$ cat src/rtl/ssd_display_scheduler.sv
// ssd_display_scheduler: shares the two-digit display between three sources, with timed hold/gap and source-0 preemption.
module ssd_display_scheduler #(
  parameter int HOLD_CYCLES = 100_000_000,
  parameter int GAP_CYCLES = 10_000_000,
  parameter int CTR_W = 27,
  parameter logic [8:0] IDLE_CODE = 9'h1F0
) (
  input  logic       clk,
  input  logic       rst,
  input  logic [2:0] req,
  input  logic [8:0] data0,
  input  logic [8:0] data1,
  input  logic [8:0] data2,
  output logic [2:0] ack,
  output logic [8:0] ssd_data,
  output logic       busy,
  output logic       done,
  output logic [1:0] active_src
);
  typedef enum logic [1:0] {IDLE, SHOW, GAP} state_t;
  localparam logic [CTR_W-1:0] HOLD_END = CTR_W'(HOLD_CYCLES - 1);
  localparam logic [CTR_W-1:0] GAP_END = CTR_W'(GAP_CYCLES - 1);
  state_t state;
  logic [CTR_W-1:0] ctr;
  logic [1:0] rr_ptr, p1, p2, rr_g, gsel;
  logic [8:0] g_data;
  logic preempt, gnt;
  always_comb begin
    p1 = rr_ptr == 2'd2 ? 2'd0 : rr_ptr + 2'd1;
    p2 = rr_ptr == 2'd0 ? 2'd2 : rr_ptr - 2'd1;
    rr_g = req[rr_ptr] ? rr_ptr : req[p1] ? p1 : p2;
    preempt = req[0] && (state == GAP || (state == SHOW && active_src != 2'd0));
    gnt = preempt || (state == IDLE && |req);
    gsel = preempt ? 2'd0 : rr_g;
    g_data = gsel == 2'd0 ? data0 : gsel == 2'd1 ? data1 : data2;
  end
  // a grant (including preemption) overrides whatever SHOW/GAP would do this edge
  always_ff @(posedge clk or posedge rst) begin
    if (rst) begin
      state <= IDLE;
      ctr <= '0;
      rr_ptr <= 2'd0;
      ack <= 3'b000;
      ssd_data <= IDLE_CODE;
      busy <= 1'b0;
      done <= 1'b0;
      active_src <= 2'd3;
    end else begin
      ack <= 3'b000;
      done <= 1'b0;
      if (gnt) begin
        ack <= 3'b001 << gsel;
        ssd_data <= g_data;
        active_src <= gsel;
        ctr <= '0;
        busy <= 1'b1;
        rr_ptr <= gsel == 2'd2 ? 2'd0 : gsel + 2'd1;
        state <= SHOW;
      end else if (state == SHOW) begin
        if (ctr == HOLD_END) begin
          done <= 1'b1;
          ssd_data <= IDLE_CODE;
          active_src <= 2'd3;
          ctr <= '0;
          state <= GAP;
        end else begin
          ctr <= ctr + CTR_W'(1);
        end
      end else if (state == GAP) begin
        if (ctr == GAP_END) begin
          busy <= 1'b0;
          ctr <= '0;
          state <= IDLE;
        end else begin
          ctr <= ctr + CTR_W'(1);
        end
      end
    end
  end
endmodule

$ cat config.mk
export PLATFORM = asap7
export DESIGN_NAME = ssd_display_scheduler
export DESIGN_NICKNAME = d
export VERILOG_FILES = /design/src/rtl/ssd_display_scheduler.sv
export SDC_FILE = /design/constraint.sdc
export NUM_CORES = 1
export LEC_CHECK = 0
export BUFFER_PORTS_ARGS = -buffer_cell BUFx3_ASAP7_75t_R
export CORE_ASPECT_RATIO = 0.7
export CORE_MARGIN = 1.5
export CORE_UTILIZATION = 62
export CORNER = WC
export DETAILED_ROUTE_END_ITERATION = 12
export PLACE_DENSITY = 0.87
export SLEW_MARGIN = 10
export SYNTH_ARGS = -nofsm -noshare
export SYNTH_HDL_FRONTEND = slang
export SYNTH_SLANG_ARGS = --single-unit
$ cat constraint.sdc
# times in ps, capacitances in fF
create_clock -name clk -period 1280 [get_ports clk]
set_clock_uncertainty 5 [all_clocks]
set_input_delay 256 -clock clk [delete_from_list [all_inputs] [get_ports clk]]
set_output_delay 256 -clock clk [all_outputs]
set_load 10 [all_outputs]
$ cat asap7_excerpts/config.mk
# From asap7/config.mk (excerpt)
# A value set with ?= is a default, which the design's own settings replace.
export DONT_USE_CELLS          = *x1p*_ASAP7* *xp*_ASAP7*
export DONT_USE_CELLS          += SDF* ICG*
export PLACE_DENSITY ?= 0.60
export MIN_ROUTING_LAYER       ?= M2
export MIN_CLK_ROUTING_LAYER   ?= M4
export MAX_ROUTING_LAYER       ?= M7
$ cat asap7_excerpts/tech.lef
# From asap7/lef/asap7_tech_1x_201209.lef (excerpt)
LAYER M2
  TYPE ROUTING ;
  DIRECTION HORIZONTAL ;
  WIDTH 0.018 ;
  PITCH 0.045 0.036 ;
END M2
LAYER M3
  TYPE ROUTING ;
  DIRECTION VERTICAL ;
  PITCH 0.036 ;
  WIDTH 0.018 ;
END M3
LAYER M4
  TYPE ROUTING ;
  DIRECTION HORIZONTAL ;
  PITCH 0.048 ;
  WIDTH 0.024 ;
END M4
LAYER M5
  TYPE ROUTING ;
  DIRECTION VERTICAL ;
  PITCH 0.048 ;
  WIDTH 0.024 ;
END M5
LAYER M6
  TYPE ROUTING ;
  DIRECTION HORIZONTAL ;
  PITCH 0.064 ;
  WIDTH 0.032 ;
END M6
LAYER M7
  TYPE ROUTING ;
  DIRECTION VERTICAL ;
  PITCH 0.064 ;
  WIDTH 0.032 ;
  TYPE ROUTING ;
  DIRECTION VERTICAL ;
END M7
# From asap7/lef/asap7sc7p5t_28_R_1x_220121a.lef (excerpt)
SITE asap7sc7p5t
  CLASS CORE ;
  SIZE 0.054 BY 0.270 ;
END asap7sc7p5t
$ cat asap7_excerpts/setRC.tcl
# From asap7/setRC.tcl (excerpt)
# kohm/um and fF/um, for estimates until the routed wires are extracted.
set_layer_rc -layer M2 -resistance 4.62311E-02 -capacitance 1.84542E-01
set_layer_rc -layer M3 -resistance 3.63251E-02 -capacitance 1.53955E-01
set_layer_rc -layer M4 -resistance 2.03083E-02 -capacitance 1.89434E-01
set_layer_rc -layer M5 -resistance 1.93005E-02 -capacitance 1.71593E-01
set_layer_rc -layer M6 -resistance 1.18619E-02 -capacitance 1.76146E-01
set_layer_rc -layer M7 -resistance 1.25311E-02 -capacitance 1.47030E-01
set_wire_rc -signal -resistance 3.23151E-02 -capacitance 1.73323E-01
set_wire_rc -clock -resistance 5.13971E-02 -capacitance 1.44549E-01
$ cat asap7_excerpts/cells.lib
/* Excerpt of the cell library that the flow read, with its values unchanged. It holds, for a
   selection of cell families, the type with the most total area after synthesis of the first run.
   Some cells of the worst setup path after synthesis of the first run are included. Delay tables
   are given for some arcs of that path. Where several tables fit an arc's edges, the slowest sets
   its delay; tables that set no delay on this path are left out. Further tables are examples, with
   their first few index points only. Units and nominal conditions, the same in each file, are given
   once. Everything else is left out. */
/* asap7/lib/NLDM/asap7sc7p5t_INVBUF_RVT_SS_nldm_220122.lib.gz */
library (asap7sc7p5t_INVBUF_RVT_SS_nldm_211120) {
  delay_model : table_lookup;
  capacitive_load_unit (1,ff);
  leakage_power_unit : "1pW";
  time_unit : "1ps";
  voltage_unit : "1V";
  input_threshold_pct_fall : 50;
  input_threshold_pct_rise : 50;
  nom_temperature : 100;
  nom_voltage : 0.63;
  output_threshold_pct_fall : 50;
  output_threshold_pct_rise : 50;
  slew_lower_threshold_pct_fall : 10;
  slew_lower_threshold_pct_rise : 10;
  slew_upper_threshold_pct_fall : 90;
  slew_upper_threshold_pct_rise : 90;
  operating_conditions (PVT_0P63V_100C) {
    process : 1;
    temperature : 100;
    voltage : 0.63;
  }
  lu_table_template (delay_template_7x7_x1) {
    variable_1 : input_net_transition;
    variable_2 : total_output_net_capacitance;
  }
  cell (BUFx6f_ASAP7_75t_R) {
    area : 0.1458;
    pin (Y) {
      direction : output;
      function : "A";
      timing () {
        related_pin : "A";
        timing_sense : positive_unate;
        timing_type : combinational;
        cell_rise (delay_template_7x7_x1) {
          index_1 ("5, 10, 20, 40, 80, 160, 320");
          index_2 ("2.88, 5.76, 11.52, 23.04, 46.08, 92.16, 184.32");
          values ( \
            "20.5335, 24.3213, 31.0418, 43.7513, 68.6791, 118.332, 217.476", \
            "22.4354, 26.2877, 32.9521, 45.683, 70.6435, 120.283, 219.439", \
            "26.0903, 29.8465, 36.5101, 49.2132, 74.2049, 123.891, 223.056", \
            "32.6793, 36.4116, 43.1712, 55.8653, 80.8319, 130.511, 229.672", \
            "41.9632, 45.89, 52.7456, 65.4894, 90.5078, 140.126, 239.295", \
            "55.0518, 59.2984, 66.3618, 79.146, 104.113, 153.693, 252.871", \
            "72.2747, 77.3622, 84.9622, 97.9026, 122.668, 172.183, 271.924" \
          );
        }
      }
    }
    pin (A) {
      direction : input;
      capacitance : 1.11924;
    }
  }
}
/* asap7/lib/NLDM/asap7sc7p5t_OA_RVT_SS_nldm_211120.lib.gz */
library (asap7sc7p5t_OA_RVT_SS_nldm_211120) {
  lu_table_template (delay_template_7x7_x1) {
    variable_1 : input_net_transition;
    variable_2 : total_output_net_capacitance;
  }
  cell (OA211x2_ASAP7_75t_R) {
    area : 0.11664;
    pin (Y) {
      direction : output;
      function : "(A1 * B * C) + (A2 * B * C)";
      timing () {
        related_pin : "C";
        timing_sense : positive_unate;
        timing_type : combinational;
        when : "(A1 * !A2 * B)";
        cell_rise (delay_template_7x7_x1) {
          index_1 ("5, 10, 20, 40, 80, 160, 320");
          index_2 ("1.44, 2.88, 5.76, 11.52, 23.04, 46.08, 92.16");
          values ( \
            "39.4241, 45.93, 56.8643, 76.3947, 113.727, 187.629, 335.025", \
            "40.7108, 47.2193, 58.1539, 77.6834, 115.016, 188.924, 336.319", \
            "42.9382, 49.4566, 60.3908, 79.9237, 117.263, 191.17, 338.566", \
            "46.8606, 53.3155, 64.2314, 83.7366, 121.08, 194.944, 342.361", \
            "53.5698, 60.1713, 71.2029, 90.8294, 128.191, 202.114, 349.495", \
            "63.4293, 70.3479, 81.6613, 101.514, 139.044, 212.971, 360.349", \
            "76.1973, 83.6443, 95.3817, 115.532, 153.334, 227.43, 374.982" \
          );
        }
      }
    }
    pin (A1) {
      direction : input;
      capacitance : 0.452518;
    }
    pin (A2) {
      direction : input;
      capacitance : 0.481403;
    }
    pin (B) {
      direction : input;
      capacitance : 0.364942;
    }
    pin (C) {
      direction : input;
      capacitance : 0.375156;
    }
  }
  cell (OAI21x1_ASAP7_75t_R) {
    area : 0.11664;
    leakage_power () {
      value : 1909.21;
    }
    pin (Y) {
      direction : output;
      function : "(!A1 * !A2) + (!B)";
    }
    pin (A1) {
      direction : input;
      capacitance : 1.02824;
    }
    pin (A2) {
      direction : input;
      capacitance : 0.874367;
    }
    pin (B) {
      direction : input;
      capacitance : 1.16756;
    }
  }
}
/* asap7/lib/NLDM/asap7sc7p5t_SEQ_RVT_SS_nldm_220123.lib */
library (asap7sc7p5t_SEQ_RVT_SS_nldm_220123) {
  power_lut_template (passive_power_template_7x1) {
    variable_1 : input_transition_time;
  }
  cell (DFFASRHQNx1_ASAP7_75t_R) {
    area : 0.37908;
    leakage_power () {
      value : 4004.39;
    }
    pin (QN) {
      direction : output;
      function : "IQN";
    }
    pin (CLK) {
      direction : input;
      capacitance : 0.433982;
      internal_power () {
        when : "(!D * !RESETN * !SETN * !QN)";
        rise_power (passive_power_template_7x1) {
          index_1 ("5, 10, 20");
          values ( \
            "0.212268, 0.210696, 0.208206" \
          );
        }
      }
    }
    pin (D) {
      direction : input;
      capacitance : 0.527811;
    }
    pin (RESETN) {
      direction : input;
      capacitance : 0.704025;
    }
    pin (SETN) {
      direction : input;
      capacitance : 1.02641;
    }
    ff (IQN,IQNN) {
      clear : "!SETN";
      clocked_on : "CLK";
      next_state : "!D";
      preset : "!RESETN";
    }
  }
}
/* asap7/lib/NLDM/asap7sc7p5t_SIMPLE_RVT_SS_nldm_211120.lib.gz */
library (asap7sc7p5t_SIMPLE_RVT_SS_nldm_211120) {
  lu_table_template (delay_template_7x7_x1) {
    variable_1 : input_net_transition;
    variable_2 : total_output_net_capacitance;
  }
  cell (AND3x1_ASAP7_75t_R) {
    area : 0.08748;
    leakage_power () {
      value : 1507.8;
    }
    pin (Y) {
      direction : output;
      function : "(A * B * C)";
    }
    pin (A) {
      direction : input;
      capacitance : 0.548668;
    }
    pin (B) {
      direction : input;
      capacitance : 0.511133;
    }
    pin (C) {
      direction : input;
      capacitance : 0.510343;
    }
  }
  cell (NAND2x1_ASAP7_75t_R) {
    area : 0.08748;
    leakage_power () {
      value : 1019.9;
    }
    pin (Y) {
      direction : output;
      function : "(!A) + (!B)";
    }
    pin (A) {
      direction : input;
      capacitance : 0.924899;
    }
    pin (B) {
      direction : input;
      capacitance : 0.924444;
    }
  }
  cell (OR3x1_ASAP7_75t_R) {
    area : 0.08748;
    leakage_power () {
      value : 1201.74;
    }
    pin (Y) {
      direction : output;
      function : "(A) + (B) + (C)";
    }
    pin (A) {
      direction : input;
      capacitance : 0.549179;
    }
    pin (B) {
      direction : input;
      capacitance : 0.510903;
    }
    pin (C) {
      direction : input;
      capacitance : 0.511424;
    }
  }
  cell (OR4x1_ASAP7_75t_R) {
    area : 0.10206;
    pin (Y) {
      direction : output;
      function : "(A) + (B) + (C) + (D)";
      timing () {
        related_pin : "C";
        timing_sense : positive_unate;
        timing_type : combinational;
        cell_fall (delay_template_7x7_x1) {
          index_1 ("5, 10, 20, 40, 80, 160, 320");
          index_2 ("0.72, 1.44, 2.88, 5.76, 11.52, 23.04, 46.08");
          values ( \
            "55.8305, 62.1563, 72.2673, 88.9718, 118.536, 174.891, 286.385", \
            "56.8317, 63.1459, 73.2411, 89.9646, 119.531, 175.885, 287.384", \
            "58.7006, 65.0076, 75.1061, 91.827, 121.428, 177.756, 289.253", \
            "62.1578, 68.4598, 78.5703, 95.2756, 124.853, 181.19, 292.716", \
            "68.5641, 74.97, 85.1382, 101.969, 131.607, 187.915, 299.43", \
            "77.4539, 84.1589, 94.863, 112.248, 142.525, 199.155, 310.546", \
            "92.0786, 99.2649, 110.555, 128.498, 159.276, 216.44, 328.729" \
          );
        }
      }
    }
    pin (A) {
      direction : input;
      capacitance : 0.553988;
    }
    pin (B) {
      direction : input;
      capacitance : 0.50988;
    }
    pin (C) {
      direction : input;
      capacitance : 0.505853;
    }
    pin (D) {
      direction : input;
      capacitance : 0.524946;
    }
  }
}
Word level (Yosys, flattened, before mapping)
Cells that the tools add are included.

Word-level logic and storage cells: 79. Bits in latches: 0. Memories: 0. Bits in writable memories: 0. Input port bits: 32. Register bits after elaboration: 47. Output and inout bits: 16. ROM bits: 0.

Bitwise operators: 0. Multiplexer cells: 36. Order comparisons: 2. Div/mod/pow operators: 0. Multiply operators: 0. Reduce and logical (&&, ||, !) cells: 19. Add/sub/neg operators: 4. Shift-type cells: 1. Equality and inequality tests: 9.

Operators with widths (count): $mux W27 (5); $mux W9 (5); $mux W2 (14); $add A27 B1 Y27 const B (1); $eq A27 B24 Y1 const B (1); $eq A27 B27 Y1 const B (1); $reduce_bool A2 Y1 (5); $mux W1 (9); $eq A2 B2 Y1 const B (3); $logic_not A2 Y1 (3); $lt A2 B3 Y1 const B (2); $reduce_and A3 Y1 (2); $reduce_bool A3 Y1 (2); $add A2 B1 Y2 const B (2); $bmux W1 S2 (2); $eq A2 B1 Y1 const B (2); $logic_and A1 B1 Y1 (3); $mux W3 (1); $ne A3 B2 Y1 const B (1); $reduce_or A3 Y1 (1); $shl A1 B2 Y3 const A (1); $logic_or A1 B1 Y1 (2); $ne A2 B2 Y1 const B (1); $reduce_and A2 Y1 (1); $sub A2 B1 Y2 const B (1).

Longest topological paths before layout
Gate-level depths: netlist of the first run.

Depth in word-level cells: 11. Mapped depth: 9. Mapped depth without buffers: 6.

Least setup slack after synthesis of the first run
No wires, ideal clock.

Path kind: input to register. Start: input req[0]. End: register ctr[24]. Library setup time: 32.4 ps. Required time: 1242.6 ps. Path buffers: 2. Arrival time: 626.0 ps. Path slack: 616.5 ps. Stages on the path: 8. Cells stage by stage: BUFx3 OR3x1 OAI21x1 OR4x2 OR4x1 OAI21x1 OA211x2 BUFx6f.

Word-level cells in the longest chain between the ends: 4. Elaborated cells between the ends (all ways): 6.

RTL lines: from (decl) (line 10) `input logic [2:0] req,`; $reduce_or A3 Y1 (line 33) `gnt = preempt || (state == IDLE && |req);`; $logic_and A1 B1 Y1 (line 33); $logic_or A1 B1 Y1 * (line 33); $reduce_bool A3 Y1 (no line) / $mux W27 (equally long branches); to (signal assigned) (line 67) `ctr <= ctr + CTR_W'(1);`; to (signal assigned) (line 75) `ctr <= ctr + CTR_W'(1);`; to (decl) (line 24) `logic [CTR_W-1:0] ctr;`.

Mark *: on every way between the ends. The rest lies on a longest branch, timed or not. A chain may end at the register's enable or synchronous reset.

Final worst setup path of the first run
Start: input req[0]. End: register ctr[16].

The elaborated chain is that of the path after synthesis.

Cells and area after synthesis of the first run, for the excerpt's cell types
Instances and area: DFFASRHQNx1 (count 47, total area 17.817 um^2); AND3x1 (count 26, total area 2.274 um^2); NAND2x1 (count 21, total area 1.837 um^2); OR3x1 (count 20, total area 1.750 um^2); OAI21x1 (count 14, total area 1.633 um^2); OA211x2 (count 13, total area 1.516 um^2); OR4x1 (count 7, total area 0.714 um^2); BUFx6f (count 1, total area 0.146 um^2); other types (24) (count 139, total area 12.320 um^2); total (count 288, total area 40.008 um^2).

Slew, load and delay along the worst setup path after synthesis of the first run
No wires, ideal clock.

Path kind: input to register. Input arrival: 256.0 ps.

Arcs: BUFx3 (pins A -> Y, edge in and out rise -> rise, input slew 0.0 ps, load capacitance 6.20 fF, cell delay 31.3 ps); OR3x1 (pins A -> Y, edge in and out rise -> rise, input slew 35.4 ps, load capacitance 3.43 fF, cell delay 46.5 ps); OAI21x1 (pins A1 -> Y, edge in and out rise -> fall, input slew 53.3 ps, load capacitance 4.54 fF, cell delay 39.9 ps); OR4x2 (pins B -> Y, edge in and out fall -> fall, input slew 52.1 ps, load capacitance 3.76 fF, cell delay 87.3 ps); OR4x1 (pins C -> Y, edge in and out fall -> fall, input slew 40.8 ps, load capacitance 2.78 fF, cell delay 78.0 ps); OAI21x1 (pins A2 -> Y, edge in and out fall -> rise, input slew 43.8 ps, load capacitance 0.38 fF, cell delay 21.0 ps); OA211x2 (pins C -> Y, edge in and out rise -> rise, input slew 27.9 ps, load capacitance 1.12 fF, cell delay 43.0 ps); BUFx6f (pins A -> Y, edge in and out rise -> rise, input slew 20.4 ps, load capacitance 0.53 fF, cell delay 23.2 ps).

Arrival time: 626.0 ps. Required time: 1242.6 ps. Path slack: 616.5 ps.

==> reports/qor.csv, run 1 <==
stage;metric;value;unit
timing;finalHoldViolCount;0;
clock_tree;cts_hold_buf;0;
die;core;61.9;um2
global_route;grt_pass1_wl;1.27;mm
yosys;yosysMostFrequentCell;DFFASRHQNx1;
route;drt_first_pass_iters;4;
route;wl_m2;296;um
route;drc;0;
power;power.switching;0.0000634;W
yosys;synth_compound_area_share;16.8;%
power;p_seq_share;29.8;%
yosys;ys.flop_type;DFFASRHQNx1;
global_route;overflow;0;
placement;dp_slack;593;ps
clock_tree;path_clk_slew;64;ps
clock_tree;post_cts_resized;0;
route;routed-via-count;2970;
yosys;synth_cell_types;32;
yosys;async_flop_share;100;%
clock_tree;worstSkewPairLatency;88;ps
cells_and_area;layout-drive-gt1-share;30.3;%
critical_path;arrival;649;ps
critical_path;r2r_setup_slack;711;ps
clock_tree;clock-root-buffer;BUFx2;
clock_tree;postCtsSetupBuffers;0;
yosys;ys_seq_area_share;44.5;%
clock_tree;numCtsBuffers;5;
placement;hpwl;620;um
placement;placed_area;46.1;um2
power;p_clk_share;13.0;%
cells_and_area;area_delta_synth_final;16.9;%
critical_path;reg2reg_from;ctr[9];
die;die_area;122;um2
cells_and_area;fillers;343;
clock_tree;cts.sinks;47;
clock_tree;htree_levels;2;
route;postRouteAntennaNets;0;
run;drv_cap;0;
yosys;synthAdderAreaFrac;0;%
timing;drv_slew;0;
cells_and_area;final_net_count;401;
critical_path;r2r_end;ctr[21];
yosys;synthTopCellsByArea;DFFASRHQNx1 45%, AND3x1 5.7%, NAND2x1 4.6%, OR3x1 4.4%, OAI21x1 4.1%;
route;avgRoutedWirePerCell;1.88;um
timing;fin_crit_sh;46.3;%
die;die_x;12.6;um
critical_path;cp-start-kind;primary input;
yosys;ys_warn_count;1;
power;vdd_drop_max;0.00145;V
route;drtIter0Drc;66;
power;p_comb_share;57.2;%
critical_path;reg2reg_depth;6;
yosys;synth_xor_area_share;4.05;%
clock_tree;cts_tree;done;
die;initial_core_util;64.6;%
critical_path;critPathCaptureType;register;
critical_path;worstSetupPathType;primary input to register;
power;powerDensity;2850;nW/um2
timing;setup_viol_count_final;0;
clock_tree;clockBufferDepth;2;
global_route;grt_max_degree;27;
route;routed_via_density;7.11;
critical_path;startpoint;req[0];
placement;gp_congestion;0.536;
die;rows;24;
timing;period_needed;593;ps
timing;fmax;1.69;GHz
yosys;ys_ff_latch;47;
power;p_int;0.0000694;W
timing;whs;88.9;ps
cells_and_area;final_cell_area;46.8;um2
cells_and_area;final_util;75.5;%
route;wl_m4;93;um
critical_path;cp_data_required_time;1337;ps
global_route;track_usage;7.74;%
route;wirelength;785;um
yosys;synth_top_area_cell;DFFASRHQNx1;
yosys;synthSimpleGateAreaFrac;27.3;%
yosys;synth_top_area_share;44.5;%
yosys;avgSynthCellArea;0.139;um2
cells_and_area;diodes;0;
run_status;outcome;completed;
timing;tightest_slew;252;ps
yosys;synth_common_cells;47 x DFFASRHQNx1, 31 x INVx1, 26 x AND3x1;
timing;fin_setup_tns;0;ps
yosys;synth_area;40.0;um2
timing;max_slew_margin;21.2;%
die;die_h;9.72;um
critical_path;critPathMaxFanout;9;
power;sw_frac_of_total;47.6;%
hold_path;hold_class;register to register;
placement;io_buffers;47;
yosys;postSynthCellCount;288;
timing;rsz0062_at_grt;no;
power;p_leak;467;nW
die;io_pins;48;
critical_path;crit_path_end;ctr[16];
route;m3_length;359;um
global_route;grt_pass1_vias;2667;
timing;setup_ws;687;ps
yosys;synth_comb_area_leader;simple AND/OR/NAND/NOR gates;
[logic make-up after synthesis]
kind of cell    count (synthesis)
other cells                     1
xor+xnor                       10
simple gates                  119
buf+inv                        51
flops                          47
compound gates                 60
[metrics by stage]
stage               total power [W]  instances
finish                     0.000133        418
global route               0.000138        418
floorplan                  0.000109        334
CTS                        0.000133        418
detailed placement         0.000116        410
global placement           0.000116        410
[worst min path at each step]
stage / startpoint / to / slack, ps / cells after the start
2_1_floorplan: active_src[0] / active_src[0] / 83 / 1
3_3_place_gp: ctr[0] / ctr[0] / 88 / 1
3_5_place_dp: ctr[0] / ctr[0] / 90 / 1
4_1_cts: ctr[0] / ctr[0] / 88 / 1
5_1_grt: ctr[0] / ctr[0] / 91 / 1
6_report: ctr[0] / ctr[0] / 89 / 1
[registers in the layout, indices dropped and copies added (netlist names)]
register	cells
busy	1
state	2
rr_ptr	2
ssd_data	9
ack	3
done	1
active_src	2
ctr	27
[layout by cell type, fill, tap and decap left out, types with 5 or more instances in the layout]
master / instances
NAND2x1: 21
AO21x1: 18
OR4x1: 7
OA211x2: 13
AND2x2: 17
DFFASRHQNx1: 47
BUFx3: 47
OR3x1: 20
AND4x1: 6
OAI21x1: 14
TIEHIx1: 47
AND3x1: 26
NOR2x1: 5
OR2x2: 9
BUFx2: 6
INVx1: 30
XOR2x2: 7
[routing by layer]
| layer | vias to the layer above | GRT usage [%] | share of wire [%] |
|---|---|---|---|
| M1 | 1106 | - | - |
| M2 | 1577 | 18.5 | 38 |
| M3 | 247 | 14.6 | 46 |
| M4 | 40 | 2.23 | 12 |
| M5 | 0 | 2.51 | 4.6 |
| M6 | 0 | 0 | 0 |
| M7 | - | 0 | 0 |
[worst max-delay path, stage by stage]
cell,delay (ps)
BUFx3,32
OR3x1,52
OAI21x1,46
OR3x1,82
OR5x2,101
XNOR2x2,49
AND2x2,28
[layout make-up]
cell class	instances	area, um2	area share [%]
tie	47	2.06	4.39
multi-input combinational	189	19.2	41.1
sequential	47	17.8	38.1
tap	48	1.40	2.99
inverter	31	1.37	2.93
clock buffer	6	0.539	1.15
timing repair buffer	48	4.18	8.94
clock inverter	2	0.190	0.405
[power by group through the flow]
stage | sequential, W | combinational (W) | clock, W
finish | 0.0000397 | 0.0000763 | 0.0000173
detailed placement | 0.0000406 | 0.0000759 | 0
global route | 0.0000402 | 0.0000791 | 0.0000184
global placement | 0.0000403 | 0.0000755 | 0
floorplan | 0.0000400 | 0.0000688 | 0
CTS | 0.0000397 | 0.0000762 | 0.0000174
No activity file was read; power rests on OpenSTA's default activity.
==> run 2: changes to the inputs <==
Settings changed: CORE_UTILIZATION 62 to 52, PLACE_DENSITY 0.87 to 0.78.
Clock period 1280 ps to 520 ps, I/O delays scaled along.
==> run 2 against run 1 <==
  * Global-route usage decreased by 0.42 points
  * Wire length is 7.0% higher
  * Flip-flop and latch count stayed put
  * Die area is 14% higher
  * Design area rose by 5.7%
  * Sequential power up 140%
  * Worst hold slack worse by 40 ps
  * Sequential share of layout area fell by 2.0 points
  * Critical endpoint unchanged
==> reports/qor.csv, run 2 (synthesis gave the netlist of run 1 again) <==
stage;metric;value;unit
die;die_h;10.3;um
route;drtIter0Drc;79;
power;p_comb_share;59.1;%
global_route;track_usage;7.32;%
placement;gp_congestion;0.559;
cells_and_area;max_flop_register;ctr;
route;postRouteAntennaNets;0;
route;drc;0;
die;io_pins;48;
clock_tree;clockBufferDepth;2;
cells_and_area;largestRegisters;ctr x27, ssd_data x9, ack x3;
die;initial_core_util;54.7;%
hold_path;hold_class;primary input to async pin;
timing;setup_ws;14.6;ps
route;routed-via-count;3067;
power;vdd_drop_max;0.00412;V
critical_path;cp_slowest_stage_delay;108;ps
critical_path;path_common_cell;OR3x1;
cells_and_area;final_net_count;435;
route;avgRoutedWirePerCell;1.84;um
critical_path;cp-start-kind;register;
critical_path;critPathMaxFanout;4;
global_route;grt_pass1_wl;1.36;mm
cells_and_area;area_delta_synth_final;23.6;%
timing;setup_viol_count_final;0;
cells_and_area;diodes;0;
clock_tree;clock-root-buffer;BUFx2;
cells_and_area;regArea;17.8;um2
critical_path;arrival;558;ps
cells_and_area;final_common_cell;BUFx3;
run_status;outcome;completed;
route;wl_m2;333;um
route;wl_m4;94;um
global_route;grt_max_degree;28;
cells_and_area;layout-drive-gt1-share;36.1;%
route;drt_first_pass_iters;3;
critical_path;cp_data_required_time;572;ps
clock_tree;numCtsBuffers;5;
power;sw_frac_of_total;46.2;%
timing;finalHoldViolCount;0;
clock_tree;cts_tree;done;
cells_and_area;final_cell_mix;49 x BUFx3, 47 x DFFASRHQNx1, 47 x TIEHIx1, 39 x BUFx2, 30 x INVx1;
die;die_x;13.5;um
die;die_area;139;um2
critical_path;crit_slowest_cell;DFFASRHQNx1;
die;core;73.2;um2
power;p_leak;516;nW
timing;tightest_slew;191;ps
placement;io_buffers;47;
timing;rsz0062_at_grt;no;
timing;fmax;1.98;GHz
timing;max_slew_margin;40.4;%
route;routed_via_density;6.73;
cells_and_area;fillers;399;
clock_tree;worstSkewPairLatency;82;ps
timing;period_needed;505;ps
clock_tree;cts.sinks;47;
clock_tree;cts_hold_buf;0;
run;drv_cap;0;
critical_path;worstSetupPathType;register to register;
critical_path;critPathCaptureType;register;
power;p_int;0.000181;W
critical_path;r2r_setup_slack;15;ps
power;powerDensity;6810;nW/um2
power;power.switching;0.000156;W
critical_path;path_cells;OR4x1, OR3x1, OR3x1, OR5x2, XNOR2x2, AND2x2;
power;power;0.000337;W
clock_tree;htree_levels;2;
cells_and_area;largest_reg_flops;27;
global_route;grt_pass1_vias;2810;
timing;fin_crit_sh;97.2;%
cells_and_area;multi_input_area;19.2;um2
placement;hpwl;666;um
clock_tree;path_clk_slew;64;ps
global_route;overflow;0;
placement;dp_slack;14.4;ps
die;rows;26;
route;m3_length;376;um
timing;drv_slew;0;
route;wirelength;840;um
power;p_clk_share;12.4;%
power;p_seq_share;28.4;%
[run 2: changes by cell type in the layout (fill, tap and decap cells not counted)]
| cell | change |
|---|---|
| BUFx10 | +1 |
| BUFx2 | +33 |
| BUFx8 | -1 |
| INVx4 | -1 |
| INVx5 | -1 |
| BUFx5 | +1 |
| BUFx3 | +2 |
[run 2: path summary, 6_finish.rpt]
check	start	end	cells after the start
max in group asynchronous	rst	ctr[5]	3
worst min-delay path	rst	ctr[24]	2
worst max-delay path	ctr[6]	ctr[16]	6
worst max register to register	ctr[6]	ctr[16]	6
min in group clk	data1[2]	ssd_data[2]	3
worst min register to register	ssd_data[2]	ssd_data[2]	2
[run 2: area by class of cell]
| cell class | instances | share of cell area [%] |
|---|---|---|
| Timing Repair Buffer | 82 | 13.6 |
| Sequential cell | 47 | 36.0 |
| Inverter | 31 | 2.77 |
| Multi-Input combinational cell | 189 | 38.9 |
| Clock buffer | 8 | 1.45 |
| Tie cell | 47 | 4.16 |
| Tap cell | 52 | 3.07 |
[run 2: what timing repair did]
action,4_1_cts,5_1_grt
resized for setup,0,0
setup buffers,0,5
setup endpoints to repair,0,3
endpoints found under the hold margin,0,0
[run 2: routing by layer]
| layer | global-route usage (%) | up-vias | share of wire (%) |
|---|---|---|---|
| M7 | 0 | - | 0 |
| M6 | 0 | 0 | 0 |
| M5 | 1.86 | 0 | 4.3 |
| M4 | 2.15 | 38 | 11 |
| M3 | 12.9 | 215 | 45 |
| M2 | 19.1 | 1639 | 40 |
| M1 | - | 1175 | - |
[run 2: power by group through the flow]
stage	Combinational, W	Clock [W]	Sequential (W)
floorplan	0.000169	0	0.0000982
global placement	0.000196	0	0.0000975
detailed placement	0.000197	0	0.0000979
CTS	0.000198	0.0000425	0.0000959
global route	0.000208	0.0000446	0.0000970
finish	0.000199	0.0000418	0.0000958
[run 2: worst max-delay path, delay by kind of cell (launching register included)]
kind | cells | cell delay [ps]
AND/OR/NAND/NOR | 5 | 320
flip-flops | 1 | 108
XOR/XNOR | 1 | 48
[run 2: stage by stage]
| stage | hold slack (ps) | TNS (ps) | instances | util, % | cell area, um2 |
|---|---|---|---|---|---|
| finish | 48.7 | 0 | 456 | 67.6 | 49.4 |
| global route | 48.9 | 0 | 456 | 67.6 | 49.4 |
| detailed placement | 91.4 | 0 | 443 | 66.1 | 48.3 |
| CTS | 49.5 | 0 | 451 | 67.1 | 49.1 |
| floorplan | 83.5 | -51.7 | 334 | - | 42.0 |
| global placement | 87.0 | 0 | 443 | 66.1 | 48.3 |
==> run 3: changes to the inputs <==
Settings changed: ABC_AREA set to 1, CORE_UTILIZATION 52 to 54, PLACE_DENSITY 0.78 to 0.79.
==> run 3 against run 2 <==
  * Critical path depth grew 2
  * Worst hold slack is essentially flat
  * Combinational power grew 59%
  * Die area grew 23%
  * Utilization shrank 2.4 points
  * Clock-buffer cell count shrank 3
  * Largest cell class unchanged
==> reports/qor.csv, run 3 <==
stage;metric;value;unit
route;drc;0;
yosys;postSynthCellCount;446;
critical_path;critPathMaxFanout;9;
global_route;overflow;0;
die;core;97.1;um2
yosys;synthTopCellsByArea;DFFASRHQNx1 33%, NAND2x1 11%, OAI21x1 9.0%, NOR2x1 8.0%, NAND3x1 6.8%;
cells_and_area;final_common_cell;INVx1;
cells_and_area;largestRegisters;ctr x27, ssd_data x9, ack x3;
yosys;synthAdderAreaFrac;0;%
cells_and_area;max_flop_register;ctr;
critical_path;cp_data_required_time;573;ps
die;io_pins;48;
global_route;track_usage;8.11;%
clock_tree;htree_levels;2;
cells_and_area;area_delta_synth_final;16.0;%
die;die_h;11.4;um
yosys;ys.flop_type;DFFASRHQNx1;
clock_tree;worstSkewPairLatency;87;ps
critical_path;path_cells;NOR2x1, NAND2x1, NOR2x2, NAND2x1, AOI21x1, BUFx3, NAND3x1, AND3x1;
cells_and_area;largest_reg_flops;27;
route;routed_via_density;6.86;
placement;gp_congestion;0.589;
yosys;synthSimpleGateAreaFrac;40.6;%
yosys;synth_xor_area_share;1.18;%
run;drv_cap;0;
yosys;synth_top_area_cell;DFFASRHQNx1;
critical_path;path_common_cell;NAND2x1;
critical_path;worstSetupPathType;register to register;
timing;tightest_slew;199;ps
critical_path;arrival;561;ps
yosys;async_flop_share;100;%
global_route;grt_max_degree;25;
yosys;synth_common_cells;76 x INVx1, 66 x NAND2x1, 50 x NOR2x1;
route;drt_first_pass_iters;2;
cells_and_area;final_cell_area;63.3;um2
route;wl_m4;167;um
clock_tree;cts_tree;done;
yosys;ys_warn_count;1;
timing;drv_slew;0;
placement;hpwl;926;um
route;avgRoutedWirePerCell;1.87;um
yosys;ys_ff_latch;47;
route;wirelength;1.14;mm
global_route;grt_pass1_vias;3671;
route;drtIter0Drc;129;
yosys;synth_cell_types;30;
critical_path;cp_slowest_stage_delay;110;ps
yosys;synth_compound_area_share;16.6;%
power;vdd_drop_max;0.00263;V
die;initial_core_util;56.2;%
power;p_leak;627;nW
cells_and_area;layout-drive-gt1-share;21.6;%
power;power;0.000461;W
clock_tree;path_clk_slew;45;ps
die;die_x;15.0;um
timing;finalHoldViolCount;0;
yosys;yosysMostFrequentCell;INVx1;
clock_tree;clock-root-buffer;BUFx4;
yosys;synth_top_area_share;32.7;%
route;postRouteAntennaNets;0;
die;die_area;171;um2
critical_path;critPathCaptureType;register;
placement;io_buffers;47;
timing;setup_viol_count_final;0;
route;top_layer_used;M5;
clock_tree;clockBufferDepth;2;
critical_path;crit_family;simple AND/OR/NAND/NOR gates;
critical_path;cp-start-kind;register;
timing;max_slew_margin;37.8;%
route;wl_m2;446;um
run_status;outcome;completed;
power;powerDensity;7270;nW/um2
yosys;ys_seq_area_share;32.7;%
yosys;synth_comb_area_leader;simple AND/OR/NAND/NOR gates;
cells_and_area;diodes;0;
die;rows;30;
critical_path;r2r_setup_slack;12;ps
hold_path;hold_class;primary input to async pin;
clock_tree;numCtsBuffers;5;
timing;period_needed;508;ps
placement;placed_area;62.3;um2
cells_and_area;fin_cells;610;
cells_and_area;final_net_count;581;
critical_path;crit_slowest_cell;DFFASRHQNx1;
timing;fin_crit_sh;97.8;%
global_route;grt_pass1_wl;1.83;mm
yosys;synth_area;54.6;um2
yosys;avgSynthCellArea;0.122;um2
critical_path;timing.critical_path.buf_inv;1;
cells_and_area;final_cell_mix;75 x INVx1, 66 x NAND2x1, 54 x BUFx3, 50 x NOR2x1;
route;m3_length;493;um
timing;fmax;1.97;GHz
route;routed-via-count;4182;
clock_tree;cts.sinks;47;
placement;placed_cells;599;
[run 3: cell types whose count changed after synthesis, sizes merged, moves of 8 or more]
cell and delta:
AND2 +11, AOI21 +13, INV +49, NAND2 +48, NAND3 +23, NOR2 +48
NOR3 +9, OA211 -13, OAI21 +28, OR2 -10, OR3 -17, OR4 -8
[run 3: cell type report]
cell class	instances	area [um2]
Fill cell	503	33.8
Multi-Input combinational cell	304	31.9
Clock buffer	5	0.510
Timing Repair Buffer	64	5.45
Inverter	80	3.60
Tap cell	60	1.75
Tie cell	47	2.06
Clock inverter	3	0.233
Sequential cell	47	17.8
[run 3: final timing paths]
check                      startpoint          end  depth (start not counted)
max                            ctr[0]      ctr[17]                          8
min                               rst      ctr[13]                          2
max reg2reg                    ctr[0]      ctr[17]                          8
min reg2reg                    ctr[3]       ctr[3]                          1
max in group asynchronous         rst         done                          3
min in group clk             data0[8]  ssd_data[8]                          5
[run 3: worst reg2reg max path, delay by kind of cell, from the launching register on]
family / cells / stage delay, ps
compound gates: 1 / 54
buf+inv: 1 / 49
flops: 1 / 110
simple gates: 6 / 263
[run 3: cell families after synthesis]
family,count (synthesis)
AND/OR/NAND/NOR,220
buffers and inverters,94
AO/OA/AOI/OAI,80
flip-flops,47
XOR/XNOR,4
other,1
[run 3: per-layer routing]
| layer | track usage (%) | up-vias |
|---|---|---|
| M3 | 13.8 | 350 |
| M6 | 0 | 0 |
| M5 | 2.05 | 0 |
| M4 | 2.66 | 47 |
| M1 | - | 1564 |
| M7 | 0 | - |
| M2 | 21.4 | 2221 |
[run 3: repair_timing]
item,CTS,global route
hold buffers,0,0
setup buffers,0,3
endpoints found under the setup margin,0,3
resized for setup,0,0
[run 3: report_power, final]
group	total [W]	switching (W)	leakage [nW]	internal, W
Combinational	0.000316	0.000216	519	0.0000996
Sequential	0.0000992	0.0000128	96.3	0.0000864
Clock	0.0000450	0.0000292	11.8	0.0000158
Total	0.000461	0.000258	627	0.000202
[run 3: metrics by stage]
| stage | util, % | setup slack [ps] | hold WS [ps] | setup TNS, ps |
|---|---|---|---|---|
| floorplan | - | 44.7 | 85.4 | 0 |
| global placement | 64.2 | 25.6 | 90.4 | 0 |
| detailed placement | 64.2 | 22.9 | 92.5 | 0 |
| CTS | 64.9 | 16.2 | 46.5 | 0 |
| global route | 65.2 | -3.06 | 47.8 | -3.06 |
| finish | 65.2 | 11.5 | 48.7 | 0 |
